File: src/rtl/jc_step_sequencer.sv
// jc_step_sequencer
//   Command-driven sequencer for a WIDTH-bit Johnson (twisted-ring) counter.
//   A control master hands over {direction, step count} on a valid/ready
//   handshake; the ring is then stepped that many times (pause holds it,
//   abort ends the command early). The ring state, its decoded phase index
//   and done/aborted/wrap status are reported to the consumer.
//
// Ports
//   clk        in   1      rising-edge clock
//   rst_n      in   1      asynchronous active-low reset
//   cmd_valid  in   1      command present
//   cmd_ready  out  1      command can be accepted (IDLE)
//   cmd_dir    in   1      0 = forward, 1 = reverse
//   cmd_steps  in   CNTW   number of ring steps to run
//   pause      in   1      hold ring and step counter (RUN only)
//   abort      in   1      end the current command early (RUN only)
//   q          out  WIDTH  Johnson register state
//   phase      out  PHW    phase index 0..2*WIDTH-1, combinational from q
//   busy       out  1      command in progress
//   done       out  1      one-cycle pulse, command finished
//   aborted    out  1      qualifies done: command ended by abort
//   wrap       out  1      one-cycle pulse after a step across 2W-1 <-> 0
module jc_step_sequencer #(
    parameter int WIDTH = 64,
    parameter int CNTW  = 16,
    localparam int PHW  = $clog2(2*WIDTH)
) (
    input  logic             clk,
    input  logic             rst_n,
    input  logic             cmd_valid,
    output logic             cmd_ready,
    input  logic             cmd_dir,
    input  logic [CNTW-1:0]  cmd_steps,
    input  logic             pause,
    input  logic             abort,
    output logic [WIDTH-1:0] q,
    output logic [PHW-1:0]   phase,
    output logic             busy,
    output logic             done,
    output logic             aborted,
    output logic             wrap
);

    typedef enum logic [1:0] {
        IDLE = 2'd0,
        RUN  = 2'd1,
        DONE = 2'd2
    } state_t;

    localparam logic [PHW-1:0] LAST_PHASE = PHW'(2*WIDTH - 1);

    state_t          state, state_nxt;
    logic [CNTW-1:0] remaining;
    logic            dir_r;
    logic            accept;
    logic            step_en;
    logic            abort_hit;
    logic            wrap_hit;
    logic [PHW-1:0]  ones_cnt;

    function automatic logic [PHW-1:0] popcount(input logic [WIDTH-1:0] v);
        logic [PHW-1:0] c;
        c = '0;
        for (int i = 0; i < WIDTH; i++) begin
            c = c + PHW'(v[i]);
        end
        return c;
    endfunction

    // Phase decode: the first half of the ring fills ones from the MSB down
    // (phase = count), the second half drains them from the MSB down, which
    // leaves the MSB clear with a nonzero count (phase = 2W - count).
    assign ones_cnt = popcount(q);

    always_comb begin
        if (q[WIDTH-1] || (q == '0)) begin
            phase = ones_cnt;
        end else begin
            phase = LAST_PHASE - ones_cnt + PHW'(1);
        end
    end

    // A forward step out of phase 2W-1 or a reverse step out of phase 0
    // crosses the ring seam.
    assign wrap_hit = dir_r ? (phase == '0) : (phase == LAST_PHASE);

    assign cmd_ready = (state == IDLE);
    assign busy      = (state != IDLE);
    assign done      = (state == DONE);

    always_comb begin
        state_nxt = state;
        accept    = 1'b0;
        step_en   = 1'b0;
        abort_hit = 1'b0;
        case (state)
            IDLE: begin
                if (cmd_valid) begin
                    accept    = 1'b1;
                    state_nxt = (cmd_steps == '0) ? DONE : RUN;
                end
            end
            RUN: begin
                // abort outranks pause and suppresses the step of its cycle
                if (abort) begin
                    abort_hit = 1'b1;
                    state_nxt = DONE;
                end else if (!pause) begin
                    step_en = 1'b1;
                    if (remaining == CNTW'(1)) begin
                        state_nxt = DONE;
                    end
                end
            end
            DONE: begin
                state_nxt = IDLE;
            end
            default: begin
                state_nxt = IDLE;
            end
        endcase
    end

    always_ff @(posedge clk or negedge rst_n) begin
        if (!rst_n) begin
            state     <= IDLE;
            remaining <= '0;
            dir_r     <= 1'b0;
            q         <= '0;
            aborted   <= 1'b0;
            wrap      <= 1'b0;
        end else begin
            state <= state_nxt;

            if (accept) begin
                dir_r     <= cmd_dir;
                remaining <= cmd_steps;
            end else if (step_en) begin
                remaining <= remaining - CNTW'(1);
            end

            if (step_en) begin
                q <= dir_r ? {q[WIDTH-2:0], ~q[WIDTH-1]}
                           : {~q[0], q[WIDTH-1:1]};
            end

            wrap <= step_en && wrap_hit;

            // held through the DONE cycle, dropped on the way back to IDLE
            if (abort_hit) begin
                aborted <= 1'b1;
            end else if (state == DONE) begin
                aborted <= 1'b0;
            end
        end
    end

endmodule

File: config.mk
export PLATFORM = ihp-sg13g2
export DESIGN_NAME = jc_step_sequencer
export DESIGN_NICKNAME = d
export VERILOG_FILES = /design/src/rtl/jc_step_sequencer.sv
export SDC_FILE = /design/constraint.sdc
export NUM_CORES = 1
export LEC_CHECK = 0
export ABC_AREA = 1
export BUFFER_PORTS_ARGS = -buffer_cell sg13g2_buf_2
export CORE_MARGIN = 20
export CORE_UTILIZATION = 48
export CTS_BUF_LIST = sg13g2_buf_8
export DETAILED_ROUTE_END_ITERATION = 10
export GPL_ROUTABILITY_DRIVEN = 1
export PLACE_DENSITY = 0.68
export RECOVER_POWER = 50
export SLEW_MARGIN = 10
export SYNTH_ARGS = -nofsm -noshare
export SYNTH_HDL_FRONTEND = slang
export SYNTH_SLANG_ARGS = --single-unit
File: constraint.sdc
create_clock -name clk -period 6.7 [get_ports clk]
set_input_delay 0.67 -clock clk [delete_from_list [all_inputs] [get_ports clk]]
set_output_delay 0.67 -clock clk [all_outputs]
set_load 0.05 [all_outputs]
==> flow_summary.yaml, run 1 <==
yosys:
  ys_seq_elements: 85
  ys_seq_area_share_pct: 33.11
  synthTopCellsByCount: "nand2_1 (247), inv_1 (133), a21oi_1 (101)"
  yosysUniqueCellTypes: 26
  synth_area_per_cell_sq_um: 11.76
  syn-num-nets: 1091
  synth_ff_type: "dfrbpq_1"
  netlist_area_sq_um: 12580
  synth.most_common_cell: "nand2_1"
  synthTopCellsByArea: "dfrbpq_1 (33%), nand2_1 (14%), xnor2_1 (7.6%)"
  yosysWarnings: 1
  synth_top_area_share_pct: 33.11
  synth_top_cell_by_area: "dfrbpq_1"
  syn_inst: 1069
worst_setup_path:
  timing.rr.start: "q[31]$_DFFE_PN0P_"
  rr_worst_depth: 32
  critPathMostFrequentCell: "nand2_1"
  ff2ff_setup_slack_ns: 3.10
  slowest_stage: "xor2_1"
  cp.required_ns: 6.03
  cp-start-kind: "register"
  crit_fanout: 5
  arrival_ns: 3.70
  slowest_delay_ns: 0.23
  end_kind: "output pin"
  critical_path.top_delay_family: "simple AND/OR/NAND/NOR gates"
  worst-path-stages: 34
  crit_buf_inv: 3
  worstSetupPathType: "reg2out"
  regToRegEndpoint: "wrap$_DFF_PN0_"
route:
  avgRoutedWirePerCell_um: 22.76
  wl_metal2_um: 14590
  wl_metal4_um: 881
  drtIter0Drc: 291
  drt-pass1-iter-count: 5
  viasPerCell: 5.911
  vias: 7205
  drt.antenna.violating_nets: 0
  route.detailed.drc: 0
  wl_um: 27740
  dr_wl_metal3_um: 12270
run_status:
  violations: "fanout limit"
  status: "finished with violations"
sta:
  rsz0062_at_grt: "no"
  clock.fmax_mhz: 228.7
  setup_viol: 0
  min_period_ns: 4.372
  finalSetupTns_ns: 0
  drv_fanout: 1
  drv_slew: 0
  worst_slew_pin_slew_ns: 0.3447
  relSlewSlack_pct: 86.25
  finalHoldViolCount: 0
  skew_ns: 0.01591
  min_period_over_period_pct: 65.26
layout:
  synthToLayoutAreaGrowth_pct: 10.94
  fin_nets: 1232
  drive_gt1_share_pct: 8.860
  fin_util_pct: 54.49
  diodes: 0
die:
  die-area_sq_um: 40750
  rows: 42
  start_util_pct: 49.11
  fp.coreArea_sq_um: 25600
  die_w_um: 201.9
  ios: 98
  die_h_um: 201.9
  tap_cells: 0
hold_path:
  hp-start: "aborted$_DFFE_PN0P_"
  hold-path-cell-count: 2
  hp-class: "reg2reg"
  hold_end: "aborted$_DFFE_PN0P_"
clocking:
  htree_levels: 4
  clock-sinks: 85
  postCtsSetupRepairBufs: 0
  root_buffer: "buf_8"
  cts_buffers: 17
  cts_hold_buf: 0
  clk_pin_slew_ns: 0.03
  cts_resized: 0
  cts_tree: "built"
  clk-insertion-delay-late_ns: 0.24
  clock_path_buffers: 2
grt:
  grt_usage_pct: 9.159
  gr-total-overflow: 0
  grt_pass1_wl_um: 44090
  antenna_found_initial: 0
  grt_pass1_vias: 6984
  grt_start_max_net_pins: 17
run:
  cap_violations: 0
placement:
  numPortBuffers: 97
  gp_congestion: 0.5394
  place_hpwl_um: 22940
[flip-flops by register name, summed over array words and instances, names as in the netlist]
register   cells
dir_r          1
wrap           1
q             64
remaining     16
aborted        1
state          2
[stage by stage]
stage | instances | hold WS, ns | setup WS, ns | area [sq um]
after global routing | 1219 | 0.3395 | 1.866 | 13950
after detailed placement | 1191 | 0.2992 | 2.645 | 13590
after floorplan | 1069 | 0.2923 | 2.979 | 12580
after CTS | 1219 | 0.3068 | 2.333 | 14050
after global placement | 1191 | 0.2903 | 2.769 | 13590
final | 1219 | 0.3049 | 2.328 | 13950
[logic make-up (layout without fill, tap and decap cells)]
logic type / after synthesis / in the layout / share of synthesized area [%]
AOI/OAI and AO/OA: 215 / 215 / 15.91
xor gates and xnor gates: 80 / 80 / 9.234
buffers and inverters: 173 / 323 / 8.455
DFF: 85 / 85 / 33.11
muxes: 1 / 1 / 0.1443
and+or+nand+nor: 515 / 515 / 33.14
[tightest hold or removal path, delay by kind of cell (launching register included)]
kind | cells | cell delay, ns
buffers and inverters | 1 | 0.03
AOI/OAI and AO/OA | 1 | 0.06
DFF | 1 | 0.18
[final cells by class]
cell class / instances / area (sq um)
fill: 1578 / 11650
multi-input combinational: 811 / 7348
sequential: 85 / 4164
timing repair buffer: 156 / 1210
inverter: 139 / 767.5
clock buffer: 17 / 401.0
clock inverter: 11 / 59.88
[layer usage]
metal | share of wire, % | track usage (%)
Metal5 | 0 | 0
Metal2 | 53 | 23.00
Metal4 | 3.2 | 0.1722
Metal3 | 44 | 14.43
[worst max-delay path by stage]
stage	end	start	slack [ns]
detailed placement	phase[5]	q[31]$_DFFE_PN0P_	2.65
finish	phase[5]	q[31]$_DFFE_PN0P_	2.33
global placement	phase[5]	q[35]$_DFFE_PN0P_	2.77
CTS	phase[5]	q[31]$_DFFE_PN0P_	2.33
floorplan	phase[4]	q[31]$_DFFE_PN0P_	2.98
global route	phase[5]	q[31]$_DFFE_PN0P_	1.87
[placed cells by master, fill, tap and decap left out]
master and count:
inv_1 144, xnor2_1 66, nor2_2 5, nor2b_1 18, nor2_1 95, nand2b_2 1, buf_8 17, nor4_1 16
a21oi_2 4, nand2b_1 13, nand2_2 31, a21oi_1 101, buf_2 43, o21ai_1 95, nand3_1 66, mux2_1 1
nand4_1 8, buf_1 113, nor3_1 7, and2_2 1, a21o_1 1, xor2_1 14, nand2_1 247, dfrbpq_1 85
inv_2 6, a22oi_1 14, and2_1 7
Power of run 1 is left out: the tool's default activity adds up to more than one toggle a clock period on the data nets, which glitch-free logic cannot reach.
==> run 2: changes to the inputs <==
--- a/config.mk
+++ b/config.mk
@@ -12,7 +12,7 @@
 export CTS_BUF_LIST = sg13g2_buf_8
 export DETAILED_ROUTE_END_ITERATION = 10
 export GPL_ROUTABILITY_DRIVEN = 1
-export PLACE_DENSITY = 0.68
+export PLACE_DENSITY = 0.71
 export RECOVER_POWER = 50
 export SLEW_MARGIN = 10
 export SYNTH_ARGS = -nofsm -noshare
==> constraint.sdc (replaced) <==
create_clock -name clk -period 3.6 [get_ports clk]
set_input_delay 0.36 -clock clk [delete_from_list [all_inputs] [get_ports clk]]
set_output_delay 0.36 -clock clk [all_outputs]
set_load 0.05 [all_outputs]
==> run 2 against run 1 <==
Net effect: routed wire length rose by 6.3%; global-route usage rose by 0.24 points; die area did not move; critical path type unchanged; non-clock buffer count rose by 114; the run ends with fanout limit, setup timing unresolved; worst hold slack got worse by 0.0030 ns; core utilization rose by 4.7 points; clock skew fell by 0.013 ns; worst setup slack got worse by 2.6 ns; sequential share of layout area fell by 2.3 points; cell area rose by 8.7%.
==> flow_summary.yaml, run 2 (synthesis gave the netlist of run 1 again) <==
die:
  die_w_um: 201.9
  die_h_um: 201.9
  rows: 42
  die-area_sq_um: 40750
  start_util_pct: 49.11
  ios: 98
  fp.coreArea_sq_um: 25600
  tap_cells: 0
layout:
  fin_nets: 1346
  synthToLayoutAreaGrowth_pct: 20.55
  layout_commonest_cell: "buf_1"
  largest_reg_flops: 64
  largest-register: "q"
  reg_top3: "q (64), remaining (16), state (2)"
  final_cell_mix: "buf_1 (217), nand2_1 (211), inv_1 (137)"
  drive_gt1_share_pct: 14.33
  diodes: 0
route:
  drtIter0Drc: 485
  drt.antenna.violating_nets: 0
  wl_um: 29490
  route.detailed.drc: 0
  viasPerCell: 5.779
  drt-pass1-iter-count: 4
  vias: 7704
  avgRoutedWirePerCell_um: 22.13
clocking:
  cts_hold_buf: 0
  cts_buffers: 17
  cts_tree: "built"
  htree_levels: 4
  clk-insertion-delay-late_ns: 0.23
  root_buffer: "buf_8"
  clk_pin_slew_ns: 0.03
  clock_path_buffers: 2
  clock-sinks: 85
sta:
  setup_ws_ns: -0.3084
  finalHoldViolCount: 0
  rsz0062_at_grt: "yes"
  drv_slew: 0
  drv_fanout: 1
  clock.fmax_mhz: 255.9
  min_period_over_period_pct: 108.6
  min_period_ns: 3.908
  setup_viol: 7
  skew_ns: 0.002815
  worst_slew_pin_slew_ns: 0.3467
  relSlewSlack_pct: 86.17
run_status:
  status: "finished with violations"
  violations: "fanout limit, setup timing"
worst_setup_path:
  cp.required_ns: 3.24
  slowest_delay_ns: 0.23
  rr_worst_depth: 39
  regToRegEndpoint: "wrap$_DFF_PN0_"
  arrival_ns: 3.55
  timing.rr.start: "q[31]$_DFFE_PN0P_"
  ff2ff_setup_slack_ns: -0.29
  crit_fanout: 4
  worstSetupPathType: "reg2out"
  end_kind: "output pin"
  cp-start-kind: "register"
  slowest_stage: "xor2_1"
hold_path:
  hp-start: "aborted$_DFFE_PN0P_"
  hp-class: "reg2reg"
  hold_end: "aborted$_DFFE_PN0P_"
  hold-path-cell-count: 2
placement:
  pre_cts_ws_ns: -0.09466
  place_hpwl_um: 23060
  gp_congestion: 0.5478
  numPortBuffers: 97
run:
  cap_violations: 0
grt:
  grt_pass1_vias: 7311
  grt_pass1_wl_um: 45660
  grt_usage_pct: 9.401
  gr-total-overflow: 0
  grt_start_max_net_pins: 17
  antenna_found_initial: 0
==> run 2: cell types whose count changed in the layout (fill, tap and decap cells not counted), sizes merged <==
cell / previous run / this run
buf: 173 / 287
==> run 2: through the flow <==
stage | utilization, % | setup TNS, ns | instance area (sq um) | cells | hold slack [ns]
after floorplan | - | 0 | 12580 | 1069 | 0.2923
after global placement | 53.55 | 0 | 13710 | 1208 | 0.2974
after global routing | 59.20 | -3.939 | 15160 | 1333 | 0.2878
after CTS | 58.48 | -0.5016 | 14970 | 1315 | 0.2892
after detailed placement | 53.55 | -0.1287 | 13710 | 1208 | 0.3004
final | 59.20 | -1.549 | 15160 | 1333 | 0.3018
==> run 2: worst max-delay path by stage <==
stage | start | endpoint | cells past startpoint | slack, ns
floorplan | q[0]$_DFFE_PN0P_ | wrap$_DFF_PN0_ | 34 | 0.05
global placement | q[13]$_DFFE_PN0P_ | phase[5] | 33 | 0.03
detailed placement | q[13]$_DFFE_PN0P_ | phase[5] | 33 | -0.09
CTS | q[11]$_DFFE_PN0P_ | phase[5] | 33 | -0.13
global route | q[11]$_DFFE_PN0P_ | phase[6] | 35 | -0.68
finish | q[31]$_DFFE_PN0P_ | phase[6] | 33 | -0.31
==> run 2: final cells by class <==
| class | count | area (sq um) |
|---|---|---|
| timing repair buffer | 270 | 2154 |
| clock inverter | 11 | 59.88 |
| fill | 1515 | 10450 |
| multi-input combinational | 811 | 7581 |
| sequential | 85 | 4180 |
| inverter | 139 | 783.8 |
| clock buffer | 17 | 401.0 |
==> run 2: repair_timing <==
| action | CTS | global route |
|---|---|---|
| pin swaps | 51 | 41 |
| hold endpoints to repair | 0 | 0 |
| setup buffers | 79 | 18 |
| resized for setup | 54 | 34 |
| endpoints found under the setup margin | 6 | 8 |
==> run 2: critical path, delay by kind of cell, from the launching register on <==
family / cells / cell delay, ns
xor+xnor: 6 / 1.08
simple gates: 14 / 0.98
buf+inv: 10 / 0.68
compound gates: 3 / 0.36
flops: 1 / 0.20
==> run 2: layer usage <==
metal	track usage, %	wire length (um)	up-vias
Metal5	0	0	-
Metal4	0.07532	1511	0
Metal3	14.91	12690	235
Metal2	23.60	15290	3437
Metal1	-	-	4032
Power of run 2 is left out for the same reason.
==> run 3: changes to the inputs <==
--- a/config.mk
+++ b/config.mk
@@ -12,7 +12,7 @@
 export CTS_BUF_LIST = sg13g2_buf_8
 export DETAILED_ROUTE_END_ITERATION = 10
 export GPL_ROUTABILITY_DRIVEN = 1
-export PLACE_DENSITY = 0.71
+export PLACE_DENSITY = 0.78
 export RECOVER_POWER = 50
 export SLEW_MARGIN = 10
 export SYNTH_ARGS = -nofsm -noshare
==> run 3 against run 2 <==
Net effect: the run still ends with fanout limit, setup timing unresolved; flip-flop and latch count did not move; core utilization increased by 0.61 points; worst hold slack got worse by 0.0018 ns; worst setup slack better by 0.084 ns; critical path depth stayed put; final cell count unchanged; first-iteration DRC count down 7.4%; fmax rose by 2.2%; count of clock-buffer cells in the layout stayed put; die area is the same; critical path type unchanged; largest cell class unchanged; highest routed layer unchanged.
==> flow_summary.yaml, run 3 (synthesis gave the netlist of run 1 again) <==
placement:
  gp_congestion: 0.5358
  numPortBuffers: 97
  place_hpwl_um: 22920
die:
  start_util_pct: 49.11
  fp.coreArea_sq_um: 25600
  ios: 98
  rows: 42
  die-area_sq_um: 40750
  die_w_um: 201.9
  die_h_um: 201.9
  tap_cells: 0
sta:
  drv_fanout: 1
  min_period_ns: 3.824
  setup_ws_ns: -0.2242
  relSlewSlack_pct: 84.60
  skew_ns: 0.01123
  clock.fmax_mhz: 261.5
  rsz0062_at_grt: "yes"
  finalHoldViolCount: 0
  setup_viol: 7
  min_period_over_period_pct: 106.2
  drv_slew: 0
  worst_slew_pin_slew_ns: 0.3860
clocking:
  clock_path_buffers: 2
  root_buffer: "buf_8"
  cts_tree: "built"
  htree_levels: 4
  clk-insertion-delay-late_ns: 0.24
  clock-sinks: 85
  cts_buffers: 17
  clk_pin_slew_ns: 0.03
worst_setup_path:
  timing.rr.start: "q[7]$_DFFE_PN0P_"
  crit_buf_inv: 8
  ff2ff_setup_slack_ns: -0.19
  startpoint: "q[7]$_DFFE_PN0P_"
  arrival_ns: 3.46
  critPathMostFrequentCell: "nand2_2"
  cp-start-kind: "register"
  worstSetupPathType: "reg2out"
  slowest_stage: "dfrbpq_2"
  cp.required_ns: 3.24
  end_kind: "output pin"
  slowest_delay_ns: 0.21
  critical_path.top_delay_family: "XOR/XNOR gates"
  crit_fanout: 5
grt:
  grt_pass1_vias: 7272
  gr-total-overflow: 0
  grt_pass1_wl_um: 45900
  grt_usage_pct: 9.479
  antenna_found_initial: 0
  grt_start_max_net_pins: 17
layout:
  reg_top3: "q (64), remaining (16), state (2)"
  fin_util_pct: 59.81
  final_cell_mix: "buf_1 (190), nand2_1 (189), inv_1 (127)"
  layout_commonest_cell: "buf_1"
  fin_nets: 1346
  largest-register: "q"
  synthToLayoutAreaGrowth_pct: 21.79
  diodes: 0
  drive_gt1_share_pct: 19.73
  largest_reg_flops: 64
route:
  drtIter0Drc: 449
  wl_um: 29890
  viasPerCell: 5.884
  avgRoutedWirePerCell_um: 22.42
  drt.antenna.violating_nets: 0
  route.detailed.drc: 0
  drt-pass1-iter-count: 5
  vias: 7844
hold_path:
  hp-class: "in2reg"
  hp-start: "abort"
run_status:
  status: "finished with violations"
  violations: "fanout limit, setup timing"
run:
  cap_violations: 0
## run 3: cell count changes in the layout (fill, tap and decap cells not counted), moves of 7 or more
| cell | before | now |
|---|---|---|
| buf_2 | 45 | 75 |
| nand2_1 | 211 | 189 |
| nand2_2 | 67 | 89 |
| inv_2 | 12 | 21 |
| dfrbpq_1 | 76 | 69 |
| buf_1 | 217 | 190 |
| inv_1 | 137 | 127 |
| dfrbpq_2 | 9 | 16 |
## run 3: worst min-delay path: stages
cell,delay (ns)
buf_2,0.06
nand3_1,0.04
o21ai_1,0.04
## run 3: what timing repair did
| action | 4_1_cts | 5_1_grt |
|---|---|---|
| endpoints found under the setup margin | 5 | 8 |
| hold buffers | 0 | 0 |
| pin swaps | 65 | 64 |
| cloned | 0 | 0 |
| resized for setup | 84 | 49 |
| setup buffers | 79 | 25 |
## run 3: worst paths after layout
path                                             to  depth (start not counted)
worst max register to register       wrap$_DFF_PN0_                         40
worst min register to register  aborted$_DFFE_PN0P_                          2
min in group asynchronous         q[46]$_DFFE_PN0P_                          2
worst min-delay path            aborted$_DFFE_PN0P_                          3
max in group asynchronous       aborted$_DFFE_PN0P_                          5
worst max-delay path                       phase[5]                         33
## run 3: layout make-up
| class | count | area (sq um) |
|---|---|---|
| Clock buffer | 17 | 401.0 |
| Clock inverter | 11 | 59.88 |
| Fill cell | 1506 | 10290 |
| Inverter | 139 | 805.6 |
| Multi-Input combinational cell | 811 | 7688 |
| Sequential cell | 85 | 4193 |
| Timing Repair Buffer | 270 | 2168 |
## run 3: metrics by stage
stage / std cells / area [sq um] / setup WS, ns / hold WS (ns) / setup TNS (ns)
floorplan: 1069 / 12580 / 0.05083 / 0.2923 / 0
global placement: 1201 / 13660 / 0.04452 / 0.2936 / 0
detailed placement: 1201 / 13660 / -0.01946 / 0.3055 / -0.01946
CTS: 1308 / 14990 / -0.08069 / 0.2784 / -0.1980
global route: 1333 / 15320 / -0.5217 / 0.2754 / -2.938
finish: 1333 / 15320 / -0.2242 / 0.3000 / -0.8790
## run 3: metal layers
layer | vias to the layer above | GRT usage [%] | routed length (um)
Metal1 | 4029 | - | -
Metal2 | 3496 | 24.40 | 15570
Metal3 | 319 | 14.41 | 12330
Metal4 | 0 | 0.2690 | 1978
Metal5 | - | 0 | 0
Power of run 3 is left out for the same reason.
